$ cat config.mk
export PLATFORM = ihp-sg13g2
export DESIGN_NAME = stmt_lowerer_seq_dispatch
export DESIGN_NICKNAME = d
export VERILOG_FILES = /design/src/rtl/stmt_lowerer_seq_dispatch.sv
export SDC_FILE = /design/constraint.sdc
export NUM_CORES = 1
export LEC_CHECK = 0
export CAP_MARGIN = 10
export CORE_UTILIZATION = 45
export DETAILED_ROUTE_END_ITERATION = 7
export DONT_BUFFER_PORTS = 1
export GPL_ROUTABILITY_DRIVEN = 1
export GPL_TIMING_DRIVEN = 0
export PLACE_DENSITY = 0.67
export SLEW_MARGIN = 15
export SYNTH_ARGS = -nofsm -noshare
export SYNTH_HDL_FRONTEND = slang
export SYNTH_SLANG_ARGS = --single-unit
$ cat constraint.sdc
create_clock -name clk -period 1.1 [get_ports clk]
set_clock_uncertainty 0.15 [all_clocks]
set_input_delay 0.22 -clock clk [delete_from_list [all_inputs] [get_ports clk]]
set_output_delay 0.22 -clock clk [all_outputs]
set_load 0.01 [all_outputs]
$ cat src/rtl/stmt_lowerer_seq_dispatch.sv
// Sequential command dispatcher: range-decodes an opcode into one of four lanes, holds the command
// lane*HOLD_SCALE cycles, then issues it downstream. STMT_LOWERER_SEQ_STATS_EN adds err_count.
module stmt_lowerer_seq_dispatch #(
  parameter int unsigned DATA_W     = 8,
  parameter int unsigned HOLD_SCALE = 1
) (
  input  logic              clk,
  input  logic              rst_n,
  input  logic              in_valid,
  output logic              in_ready,
  input  logic [7:0]        in_op,
  input  logic [DATA_W-1:0] in_data,
  output logic              out_valid,
  input  logic              out_ready,
  output logic [1:0]        out_lane,
  output logic [DATA_W-1:0] out_data,
  output logic              err_pulse,
`ifdef STMT_LOWERER_SEQ_STATS_EN
  output logic [15:0]       err_count,
`endif
  output logic              busy
);

  typedef enum logic [1:0] {StIdle, StHold, StIssue} state_e;

  localparam logic [2:0] Scale = 3'(HOLD_SCALE);

  state_e            state_q;
  logic [4:0]        hold_q;
  logic [1:0]        lane_q;
  logic [DATA_W-1:0] data_q;
  logic              valid_q;
  logic              err_q;

  logic              dec_match;
  logic [1:0]        dec_lane;
  logic [4:0]        hold_calc;
  logic              accept;
  logic              drop;

  // First match wins; the top-bit wildcard only applies once the explicit ranges miss.
  always_comb begin
    dec_match = 1'b1;
    dec_lane  = 2'd0;
    case (in_op) inside
      8'h00:          dec_lane = 2'd0;
      [8'h10:8'h1F]:  dec_lane = 2'd1;
      [8'h20:8'h23]:  dec_lane = 2'd2;
      default: begin
        casez (in_op)
          8'b1???????: dec_lane  = 2'd3;
          default:     dec_match = 1'b0;
        endcase
      end
    endcase
  end

  // Scaled hold length selected from a bounded sweep over every 3-bit lane index.
  always_comb begin
    hold_calc = 5'd0;
    for (int unsigned i = 0; i < 8; i++) begin
      if (3'(i) == {1'b0, dec_lane}) hold_calc = 5'(i) * 5'(Scale);
    end
  end

  assign in_ready  = rst_n && (state_q == StIdle);
  assign accept    = in_valid && in_ready;
  assign drop      = accept && !dec_match;
  assign out_valid = valid_q;
  assign out_lane  = lane_q;
  assign out_data  = data_q;
  assign err_pulse = err_q;
  assign busy      = (state_q != StIdle);

  always_ff @(posedge clk) begin
    if (!rst_n) begin
      state_q <= StIdle;
      hold_q  <= 5'd0;
      lane_q  <= 2'd0;
      data_q  <= '0;
      valid_q <= 1'b0;
      err_q   <= 1'b0;
    end else begin
      err_q <= drop;
      case (state_q)
        StIdle: begin
          if (accept && dec_match) begin
            lane_q <= dec_lane;
            data_q <= in_data;
            if (hold_calc == 5'd0) begin
              state_q <= StIssue;
              valid_q <= 1'b1;
            end else begin
              hold_q  <= hold_calc;
              state_q <= StHold;
            end
          end
        end
        StHold: begin
          hold_q <= hold_q - 5'd1;
          if (hold_q == 5'd1) begin
            state_q <= StIssue;
            valid_q <= 1'b1;
          end
        end
        StIssue: begin
          if (out_ready) begin
            valid_q <= 1'b0;
            state_q <= StIdle;
          end
        end
        default: state_q <= StIdle;
      endcase
    end
  end

`ifdef STMT_LOWERER_SEQ_STATS_EN
  logic [15:0] err_cnt_q;

  always_ff @(posedge clk) begin
    if (!rst_n) begin
      err_cnt_q <= 16'd0;
    end else if (drop && (err_cnt_q != 16'hFFFF)) begin
      err_cnt_q <= err_cnt_q + 16'd1;
    end
  end

  assign err_count = err_cnt_q;
`endif

endmodule

Word level (Yosys, flattened, before mapping)
Index checks and enable logic that the tools add are counted.

Flip-flop bits (word level): 19. Latch bits: 0. RAM bits: 0. ROM bits: 0. Bits of input ports: 20. Output and inout port bits: 14. Logic and storage cells: 63. Memories kept: 0.

Add/subtract/negate cells: 1. Multipliers: 0. Divide/modulo/power cells: 0. Magnitude comparators: 4. Eq/ne operators: 11. Shifts and indexed selects: 0. Mux-type cells: 24. Bitwise logic cells: 0. Reduce and logical (&&, ||, !) cells: 17.

Operators by type and width (number): $mux 5 (4); $mux 2 (8); $pmux 5 s2 (1); $mux 1 (9); $ge 8x5->1 const B (1); $ge 8x6->1 const B (1); $le 8x5->1 const B (1); $le 8x6->1 const B (1); $logic_not 8->1 (1); $logic_and 1x1->1 (6); $ne 2x2->1 const B (3); $pmux 2 s3 (1); $reduce_and 3->1 (2); $eq 5x1->1 const B (1); $logic_not 5->1 (1); $reduce_and 5->1 (1); $sub 5x1->5 const B (1); $eq 2x2->1 const A (2); $ne 2x1->1 const B (2); $reduce_bool 2->1 (2); $pmux 1 s3 (1); $reduce_bool 3->1 (1); $eq 1x2->1 const A (1); $eq 2x1->1 const B (1); 4 further kinds (4).

Logic depth before layout (Yosys ltp)
Gate-level depths: netlist of run 1.

Depth in word-level cells: 13. Mapped depth: 7. Gate-level depth less buffers: 5.

Least setup slack after synthesis of run 1
OpenSTA, ideal clock, no wires.

Path type: register to register. Start: register state_q[1]. End: register hold_q[1]. Library setup time: 0.125 ns. Data arrival time: 0.961 ns. Data required time: 0.825 ns. Setup slack: -0.136 ns. Cell stages (with the launch flop): 7. Buffers on the path: 1. Clock period less this slack: 1.236 ns. Path through: dfrbpq_1 -> buf_8 -> or2_2 -> or2_2 -> a221oi_1 -> nand4_1 -> nand3_1.

Word-level cells in the longest chain between the ends: 6. Elaborated cells on any way between the ends: 10. Classes of those cells: eq/ne: 3; mux: 1; reduce/logical: 6.

Ends and longest elaborated chain: from (decl) (RTL line 28) `state_e state_q;`; from (signal assigned) (RTL line 77) `state_q <= StIdle;`; from (signal assigned) (RTL line 91) `state_q <= StIssue;`; from (signal assigned) (RTL line 95) `state_q <= StHold;`; $logic_not 2->1 (RTL line 66, 85); $logic_and 1x1->1 (RTL line 66) `assign in_ready = rst_n && (state_q == StIdle);`; $logic_and 1x1->1 (RTL line 67) `assign accept = in_valid && in_ready;`; $logic_and 1x1->1 (RTL line 87) `if (accept && dec_match) begin`; $ne 2x1->1 (no line); $reduce_and 3->1 (no line); to (signal assigned) (RTL line 94) `hold_q <= hold_calc;`; to (signal assigned) (RTL line 100) `hold_q <= hold_q - 5'd1;`; to (decl) (RTL line 29) `logic [4:0] hold_q;`.

Parallel ways exist; a longest one is shown, timed or not. A chain may end at the register's enable or synchronous reset.

Worst setup path after layout of run 1
Start: register state_q[0]. End: register state_q[0].

Word-level cells in the longest chain between the ends: 6. Elaborated cells on any way between the ends: 11. Classes of those cells: eq/ne: 5; mux: 1; reduce/logical: 5.

Ends and longest elaborated chain (RTL line): $logic_not 2->1 (66, 85); $logic_and 1x1->1 (66); $logic_and 1x1->1 (67); $logic_and 1x1->1 (87); $ne 2x1->1 (no line); $reduce_and 3->1 (no line).

Parallel ways exist; a longest one is shown, timed or not.

==> impl_metrics.json, run 1 <==
{
  "routedWlPerCell_microns": 23.3,
  "grt_pass1_wl_microns": 6750,
  "cts_buffers": 5,
  "syn2layout_area_growth_pct": 33.7,
  "holdPathStages": 2,
  "dp_cells": 146,
  "antenna_found_initial": 0,
  "netlist.area_leader.share": 0.500,
  "grt_max_degree": 9,
  "track_usage": 0.0654,
  "cpLargestDelayFamily": "simple AND/OR/NAND/NOR gates",
  "max-cap-violations": 0,
  "status": "finished, violations left",
  "gp_congestion": 0.590,
  "drt_iter0_markers": 119,
  "cts_tree": "built",
  "hold_path_startpoint": "in_op[5]",
  "avgSynthCellArea_sq_um": 15.3,
  "core.rowCount": 16,
  "clock_latency_ns": 0.19,
  "path_class": "reg2reg",
  "power_w": 0.00145,
  "critPathMaxStageDelay_ns": 0.20,
  "fmax_ghz": 0.823,
  "multi_input_area_sq_um": 836,
  "core_sq_um": 3860,
  "totalWireLength_microns": 4010,
  "pwr-share-clk": 0.167,
  "ant_nets": 0,
  "power.density_nw_per_um2": 583,
  "cts.sink_count": 19,
  "rsz0062_at_grt": "yes",
  "cts.clk_slew.worst_paths_ns": 0.06,
  "port_buffers": 0,
  "power.switching_w": 0.000267,
  "grt_pass1_vias": 1037,
  "peakVddDrop_v": 0.00484,
  "ys.flop_type": "dfrbpq_1",
  "tns_ns": -1.46,
  "vias": 958,
  "postSynthCellCount": 122,
  "critPathSlowestCell": "dfrbpq_2",
  "crit_fanout": 4,
  "layout_common_cells": "nand2_1 (22), o21ai_1 (20), tiehi (19)",
  "final_common_cell": "nand2_1",
  "r2r_start": "state_q[0]",
  "hold_end": "out_valid",
  "internal_power_w": 0.00118,
  "p_leak_nw": 99.6,
  "start_util": 0.483,
  "setup_viol": 18,
  "synth_top_area_cell": "dfrbpq_1",
  "drtPass1Iterations": 4,
  "synth.area.top_cells": "dfrbpq_1 (50%), o21ai_1 (9.7%), nand2_1 (9.3%)",
  "hold_viol": 0,
  "dieArea_sq_um": 9870,
  "fin_cells": 172,
  "max_slew_margin": 0.920,
  "place_hpwl_microns": 2940,
  "yosysWarnings": 1,
  "placed_area_sq_um": 2060,
  "cp.arrival_ns": 1.14,
  "fp.dieW_microns": 99.4,
  "drive_gt1_frac": 0.128,
  "drc": 0,
  "violations": "negative setup slack",
  "final_cell_area_sq_um": 2490,
  "seq_power_share": 0.699,
  "num_io_pins": 34,
  "worstMarginPinSlew_ns": 0.200,
  "cp-start-kind": "flip-flop",
  "drv_fanout": 0,
  "r2r_end": "state_q[0]",
  "vias_per_cell": 5.57,
  "cp_num_buf_inv": 3,
  "htreeDepth": 2,
  "fin_ws_ns": -0.116,
  "n_tap_cell": 0,
  "p_comb_frac": 0.133,
  "fin_nets": 193,
  "synth_seq_cells": 19,
  "min_period_over_period": 1.11,
  "p_sw_frac": 0.184,
  "syn_area_sq_um": 1860,
  "n_antenna_cell": 0,
  "clock_path_buffers": 2,
  "final-seq-area_sq_um": 933,
  "period_minus_slack_ns": 1.22,
  "cp_data_required_time_ns": 1.03,
  "clockRootBuffer": "buf_2",
  "cp_cell_sequence": "or2_2 -> or2_2 -> a221oi_1 -> buf_2 -> buf_2 -> buf_8 -> a21oi_2 -> nor2_1",
  "die_h_microns": 99.4,
  "grt_remaining_overflow": 0,
  "synthDistinctLibCells": 26,
  "ff2ff_path_depth": 8,
  "fill_cells": 210,
  "crit_path_end_kind": "flip-flop",
  "hold_class": "in2reg",
  "rrSetupSlack_ns": -0.12,
  "pre_cts_ws_ns": -0.465,
  "finalMaxSlewViolations": 0,
  "seq_area_frac_synth": 0.500,
  "cp_num_cells": 8
}
worst reg2reg max path: cells and delay by family, from the launching register on:
kind,cells,stage delay (ns)
flops,1,0.20
buf+inv,3,0.27
simple gates,3,0.36
compound gates,2,0.11
stage by stage:
step / utilization / hold slack (ns)
2_1_floorplan: - / 0.145
3_3_place_gp: 0.521 / 0.166
3_5_place_dp: 0.532 / 0.167
4_1_cts: 0.637 / 0.0372
5_1_grt: 0.645 / 0.0267
6_report: 0.645 / 0.0434
registers in the layout (all words and copies together) (netlist names):
register,count
hold_q,5
state_q,2
out_data,8
out_lane,2
err_pulse,1
out_valid,1
kinds of logic after synthesis:
logic type,count (synthesis),share of synthesized area
other,1,0.00389
and+or+nand+nor,60,0.279
AOI/OAI and AO/OA,30,0.153
muxes,1,0.00974
buffers and inverters,11,0.0545
DFF,19,0.500
what timing repair did:
item / 4_1_cts / 5_1_grt
setup buffers: 10 / 1
setup endpoints to repair: 19 / 19
resized for setup: 13 / 4
endpoints found under the hold margin: 11 / 0
hold buffers: 12 / 0
pin swaps: 6 / 4
cell usage after synthesis (3+ instances only):
cell type and count:
nor2_1 11, or2_2 3, nand2_1 24, nand3_1 3, o21ai_1 20, inv_1 7
a21oi_1 7, dfrbpq_1 19, nand2b_1 3, nand3b_1 4, nor3_1 3
layout make-up:
type,instances,area share
timing repair buffer,28,0.178
multi-input combinational,91,0.336
clock inverter,1,0.00218
buffer,2,0.0211
inverter,7,0.0153
tie,19,0.0554
clock buffer,5,0.0182
sequential,19,0.374
metal layers:
layer | wire length (microns) | track usage | up-vias
Metal3 | 1730 | 0.0996 | 27
Metal5 | 0 | 0 | -
Metal2 | 2150 | 0.171 | 419
Metal4 | 133 | 0 | 0
Metal1 | - | - | 512
worst max-delay path by stage:
stage                          start           to  slack, ns
after floorplan           state_q[1]    hold_q[1]      -0.14
after global placement    state_q[1]    hold_q[1]      -0.32
after detailed placement    in_op[2]  out_data[6]      -0.47
after CTS                 state_q[0]    hold_q[2]      -0.13
after global routing      state_q[1]    hold_q[2]      -0.23
final                     state_q[0]   state_q[0]      -0.12
power groups by stage:
stage                     clock network [W]  logic (W)  registers, W
after floorplan                           0   0.000105       0.00102
after global placement                    0   0.000121       0.00103
after detailed placement                  0   0.000131       0.00103
after CTS                          0.000252   0.000184       0.00101
after global routing               0.000285   0.000215       0.00102
final                              0.000243   0.000193       0.00102
Power figures use the tool's default switching activity.
==> inputs of run 2 (changes only) <==
--- a/config.mk
+++ b/config.mk
@@ -5,6 +5,7 @@
 export SDC_FILE = /design/constraint.sdc
 export NUM_CORES = 1
 export LEC_CHECK = 0
+export ABC_AREA = 1
 export CAP_MARGIN = 10
 export CORE_UTILIZATION = 45
 export DETAILED_ROUTE_END_ITERATION = 7
==> impl_metrics.json, run 2 <==
{
  "yosys-top-cells-count": "a21oi_1 (22), inv_1 (20), dfrbpq_1 (19)",
  "drv_fanout": 0,
  "drtPass1Iterations": 4,
  "max-cap-violations": 0,
  "status": "finished, violations left",
  "htreeDepth": 2,
  "clock_path_buffers": 2,
  "synth_top_area_cell": "dfrbpq_1",
  "n_antenna_cell": 0,
  "n_tap_cell": 0,
  "crit_fanout": 7,
  "fmax_ghz": 0.738,
  "clockRootBuffer": "buf_2",
  "yosysWarnings": 1,
  "gp_congestion": 0.447,
  "hold_end": "out_data[7]",
  "track_usage": 0.0562,
  "rrSetupSlack_ns": -0.25,
  "p_leak_nw": 104,
  "drt_iter0_markers": 142,
  "cts_buffers": 5,
  "final_common_cell": "inv_1",
  "syn_area_sq_um": 1870,
  "hold_viol": 0,
  "synth.area.top_cells": "dfrbpq_1 (50%), a21oi_1 (11%), inv_1 (5.8%)",
  "tns_ns": -3.18,
  "yosysMostFrequentCell": "a21oi_1",
  "fp.dieW_microns": 99.4,
  "seq_power_share": 0.569,
  "num_io_pins": 34,
  "internal_power_w": 0.00147,
  "ant_nets": 0,
  "layout_common_cells": "inv_1 (20), buf_1 (19), tiehi (19)",
  "core_sq_um": 3860,
  "place_hpwl_microns": 2750,
  "grt_max_degree": 9,
  "violations": "negative setup slack",
  "cts.clk_slew.worst_paths_ns": 0.07,
  "totalWireLength_microns": 3790,
  "die_h_microns": 99.4,
  "r2r_end": "hold_q[1]",
  "cp_data_required_time_ns": 1.03,
  "netlist.area_leader.share": 0.499,
  "r2r_start": "state_q[0]",
  "crit_path_end_kind": "flip-flop",
  "setup_viol": 18,
  "avgSynthCellArea_sq_um": 14.5,
  "path_class": "reg2reg",
  "placed_area_sq_um": 2030,
  "hold_path_startpoint": "in_data[7]",
  "grt_pass1_vias": 885,
  "clock_latency_ns": 0.19,
  "finalMaxSlewViolations": 0,
  "rsz0062_at_grt": "yes",
  "p_comb_frac": 0.296,
  "power.switching_w": 0.000568,
  "power.density_nw_per_um2": 859,
  "cp.arrival_ns": 1.28,
  "cts_tree": "built",
  "cp-start-kind": "flip-flop",
  "ff2ff_path_depth": 12,
  "max_slew_margin": 0.913,
  "port_buffers": 0,
  "dieArea_sq_um": 9880,
  "syn2layout_area_growth_pct": 26.9,
  "drive_gt1_frac": 0.218,
  "worstMarginPinSlew_ns": 0.217,
  "drc": 0,
  "whs_ns": 0.0125,
  "synth_seq_cells": 19,
  "final_cell_area_sq_um": 2370,
  "seq_area_frac_synth": 0.499,
  "core.rowCount": 16,
  "fill_cells": 214,
  "cts.sink_count": 19,
  "vias": 939,
  "postSynthCellCount": 129,
  "routedWlPerCell_microns": 21.2,
  "fin_ws_ns": -0.255,
  "pwr-share-clk": 0.135,
  "fin_util": 0.614,
  "period_minus_slack_ns": 1.35,
  "largest_reg_flops": 8,
  "ys.flop_type": "dfrbpq_1",
  "min_period_over_period": 1.23,
  "grt_remaining_overflow": 0,
  "antenna_found_initial": 0,
  "p_sw_frac": 0.279,
  "peakVddDrop_v": 0.00557,
  "fin_nets": 198,
  "grt_pass1_wl_microns": 5730,
  "vias_per_cell": 5.25,
  "holdPathStages": 2,
  "hold_class": "in2reg",
  "synthDistinctLibCells": 22,
  "start_util": 0.484
}
[run 2: changes by cell type in the layout (fill, tap and decap cells not counted), moves of 3 or more]
cell	before	now
a21oi_2	2	8
nor2_2	0	4
o21ai_1	20	10
buf_16	3	0
buf_1	9	19
nand2_2	2	9
inv_1	8	20
a21oi_1	6	14
nand2_1	22	8
or2_2	3	0
dlygate4sd3_1	12	3
[run 2: what timing repair did]
action | CTS | global route
hold buffers | 1 | 2
endpoints found under the setup margin | 18 | 18
setup buffers | 14 | 4
hold endpoints to repair | 1 | 2
gates resized for setup | 13 | 9
pin swaps | 4 | 3
[run 2: power by group through the flow]
stage | registers, W | clock network, W | logic [W]
finish | 0.00116 | 0.000275 | 0.000602
floorplan | 0.00116 | 0 | 0.000344
global route | 0.00117 | 0.000309 | 0.000671
detailed placement | 0.00118 | 0 | 0.000416
CTS | 0.00116 | 0.000282 | 0.000527
global placement | 0.00118 | 0 | 0.000393
[run 2: kinds of logic (layout without fill, tap and decap cells)]
group,after synthesis,after routing,share of synthesized area
AOI/OAI and AO/OA,33,33,0.161
xor gates and xnor gates,2,2,0.0155
buffers and inverters,24,56,0.0875
DFF,19,19,0.499
other,1,19,0.00389
and+or+nand+nor,50,50,0.233
[run 2: how the worst max path moves through the flow]
stage                from     endpoint  slack (ns)  depth (start not counted)
6_report       state_q[0]    hold_q[1]       -0.25                         12
5_1_grt        state_q[0]    hold_q[1]       -0.34                         12
4_1_cts        state_q[1]    hold_q[2]       -0.20                         11
3_5_place_dp        rst_n  out_lane[0]       -0.63                         11
2_1_floorplan  state_q[1]    hold_q[3]       -0.03                          9
3_3_place_gp        rst_n    hold_q[3]       -0.20                          8
[run 2: cell type report]
class,count,area (sq um),share of cell area
flip-flops and latches,19,934,0.394
multi-input cells,85,826,0.348
clock buffers,7,59.9,0.0253
tie cells,19,138,0.0582
clock inverters,1,5.44,0.00230
repair buffers,24,238,0.100
inverters,21,122,0.0513
plain buffers,3,47.2,0.0199
[run 2: through the flow]
stage | total power [W] | worst slack, ns | std cells
2_1_floorplan | 0.00150 | -0.0289 | 147
4_1_cts | 0.00197 | -0.202 | 174
5_1_grt | 0.00215 | -0.336 | 179
3_5_place_dp | 0.00160 | -0.627 | 151
3_3_place_gp | 0.00157 | -0.199 | 147
6_report | 0.00204 | -0.255 | 179
[run 2: critical path, cell delays in order, from the launching register on]
cell and delay [ns]:
dfrbpq_2 0.20, nor2_2 0.09, inv_4 0.05, nor2_2 0.08
and2_2 0.14, nand2_2 0.05, buf_2 0.08, nand2_2 0.05
nand2_2 0.10, buf_1 0.10, nand2_2 0.03, nand2_2 0.04
a21oi_2 0.07
[run 2: layer usage]
metal / GRT usage / wire (microns) / share of wire / vias up
Metal2: 0.168 / 2280 / 0.60 / 391
Metal1: - / - / - / 507
Metal5: 0 / 12 / 0.0032 / -
Metal3: 0.0694 / 1340 / 0.35 / 38
Metal4: 0 / 162 / 0.043 / 3
==> inputs of run 3 (changes only) <==
--- a/config.mk
+++ b/config.mk
@@ -6,13 +6,13 @@
 export NUM_CORES = 1
 export LEC_CHECK = 0
 export ABC_AREA = 1
+export BUFFER_PORTS_ARGS = -buffer_cell sg13g2_buf_2
 export CAP_MARGIN = 10
+export CORE_MARGIN = 30
 export CORE_UTILIZATION = 45
 export DETAILED_ROUTE_END_ITERATION = 7
-export DONT_BUFFER_PORTS = 1
 export GPL_ROUTABILITY_DRIVEN = 1
-export GPL_TIMING_DRIVEN = 0
-export PLACE_DENSITY = 0.67
+export PLACE_DENSITY = 0.77
 export SLEW_MARGIN = 15
 export SYNTH_ARGS = -nofsm -noshare
 export SYNTH_HDL_FRONTEND = slang
==> impl_metrics.json, run 3 (synthesized netlist as in run 2, its figures left out) <==
{
  "status": "finished, violations left",
  "violations": "negative setup slack",
  "hold_class": "in2reg",
  "die_h_microns": 124,
  "peakVddDrop_v": 0.00645,
  "port_buffers": 33,
  "final_common_cell": "buf_2",
  "fin_cells": 217,
  "p_leak_nw": 91.2,
  "path_class": "reg2reg",
  "wl_metal3_microns": 1680,
  "critPathMaxStageDelay_ns": 0.20,
  "cts.sink_count": 19,
  "grt_pass1_vias": 1032,
  "place_hpwl_microns": 3570,
  "critPathSlowestCell": "dfrbpq_2",
  "syn2layout_area_growth_pct": 38.9,
  "cp_cell_sequence": "nor2_2 -> inv_2 -> nor2_2 -> and2_1 -> nand2_2 -> nand2_2 -> nand2_2 -> buf_1 -> inv_1 -> a21oi_2",
  "crit_fanout": 7,
  "cp_num_buf_inv": 3,
  "vias_per_cell": 4.89,
  "ant_nets": 0,
  "drv_fanout": 0,
  "finalMaxSlewViolations": 0,
  "fin_nets": 237,
  "crit_path_end_kind": "flip-flop",
  "setup_viol": 12,
  "max-cap-violations": 0,
  "period_minus_slack_ns": 1.16,
  "drtPass1Iterations": 5,
  "vias": 1062,
  "htreeDepth": 2,
  "clock_latency_ns": 0.19,
  "pre_cts_ws_ns": -0.250,
  "cp_data_required_time_ns": 1.03,
  "cpLargestDelayFamily": "simple AND/OR/NAND/NOR gates",
  "min_period_over_period": 1.05,
  "dieArea_sq_um": 15500,
  "largest_reg_flops": 8,
  "core.rowCount": 16,
  "cp-start-kind": "flip-flop",
  "drive_gt1_frac": 0.267,
  "drc": 0,
  "core_sq_um": 3860,
  "num_io_pins": 34,
  "top_layer_used": "Metal4",
  "antenna_found_initial": 0,
  "track_usage": 0.0385,
  "fin_util": 0.672,
  "dr_wl_metal4_microns": 162,
  "cp.arrival_ns": 1.09,
  "tns_ns": -0.330,
  "fin_ws_ns": -0.0550,
  "rsz0062_at_grt": "yes",
  "layout_common_cells": "buf_2 (38), buf_1 (32), inv_1 (21), a21oi_1 (21), tiehi (19)",
  "fp.dieW_microns": 124,
  "dp_cells": 206,
  "n_antenna_cell": 0,
  "fmax_ghz": 0.866,
  "metal2Wirelength_microns": 2410,
  "worstMarginPinSlew_ns": 0.177,
  "cpMostUsedCell": "nand2_2",
  "gp_congestion": 0.531,
  "grt_remaining_overflow": 0,
  "grt_pass1_wl_microns": 6560,
  "start_util": 0.484,
  "cts_tree": "built",
  "clockRootBuffer": "buf_2",
  "totalWireLength_microns": 4250,
  "clock_path_buffers": 2,
  "power.density_nw_per_um2": 780,
  "routedWlPerCell_microns": 19.6,
  "hold_viol": 0,
  "grt_max_degree": 9,
  "cts_buffers": 5,
  "n_tap_cell": 0,
  "drt_iter0_markers": 82,
  "max_slew_margin": 0.929,
  "cts.clk_slew.worst_paths_ns": 0.06
}
==> run 3: worst register-to-register path, stage delays in order, from the launching register on <==
cell,delay [ns]
dfrbpq_2,0.20
nor2_2,0.07
inv_2,0.04
nor2_2,0.05
and2_1,0.10
nand2_2,0.07
nand2_2,0.06
nand2_2,0.12
buf_1,0.10
inv_1,0.04
a21oi_2,0.04
==> run 3: final cells by class <==
| class | instances | area (sq um) |
|---|---|---|
| Clock buffer | 6 | 52.6 |
| Clock inverter | 1 | 5.44 |
| Fill cell | 208 | 1270 |
| Inverter | 21 | 116 |
| Multi-Input combinational cell | 85 | 782 |
| Sequential cell | 19 | 936 |
| Tie cell | 19 | 138 |
| Timing Repair Buffer | 66 | 562 |
==> run 3: per-stage QoR <==
stage | total power (W) | area, sq um | hold slack, ns
finish | 0.00202 | 2590 | 0.0894
global route | 0.00215 | 2590 | 0.0657
CTS | 0.00201 | 2550 | 0.0808
detailed placement | 0.00175 | 2470 | 0.129
global placement | 0.00172 | 2470 | 0.125
floorplan | 0.00150 | 2000 | 0.140
==> run 3: worst paths after layout <==
check / from / endpoint / slack (ns) / cells past startpoint
setup reg to reg: state_q[0] / hold_q[1] / -0.06 / 10
hold reg to reg: out_data[6] / out_data[6] / 0.14 / 2
hold / removal: in_data[6] / out_data[6] / 0.09 / 3
setup / recovery: state_q[0] / hold_q[1] / -0.06 / 10
==> run 3: power by group <==
part | switching [W] | internal, W
sequential | 0.0000432 | 0.00109
clock | 0.000149 | 0.000103
combinational | 0.000349 | 0.000286
total | 0.000541 | 0.00148
==> run 3: what timing repair did <==
item	CTS	global route
hold buffers	0	0
pin swaps	3	1
gates resized for setup	1	6
setup buffers	2	2
endpoints found under the setup margin	13	20
gates cloned	0	0
==> run 3: per-layer routing <==
metal / GRT usage / vias to the layer above
Metal5: 0 / -
Metal3: 0.0566 / 36
Metal2: 0.102 / 443
Metal4: 0 / 0
Metal1: - / 583
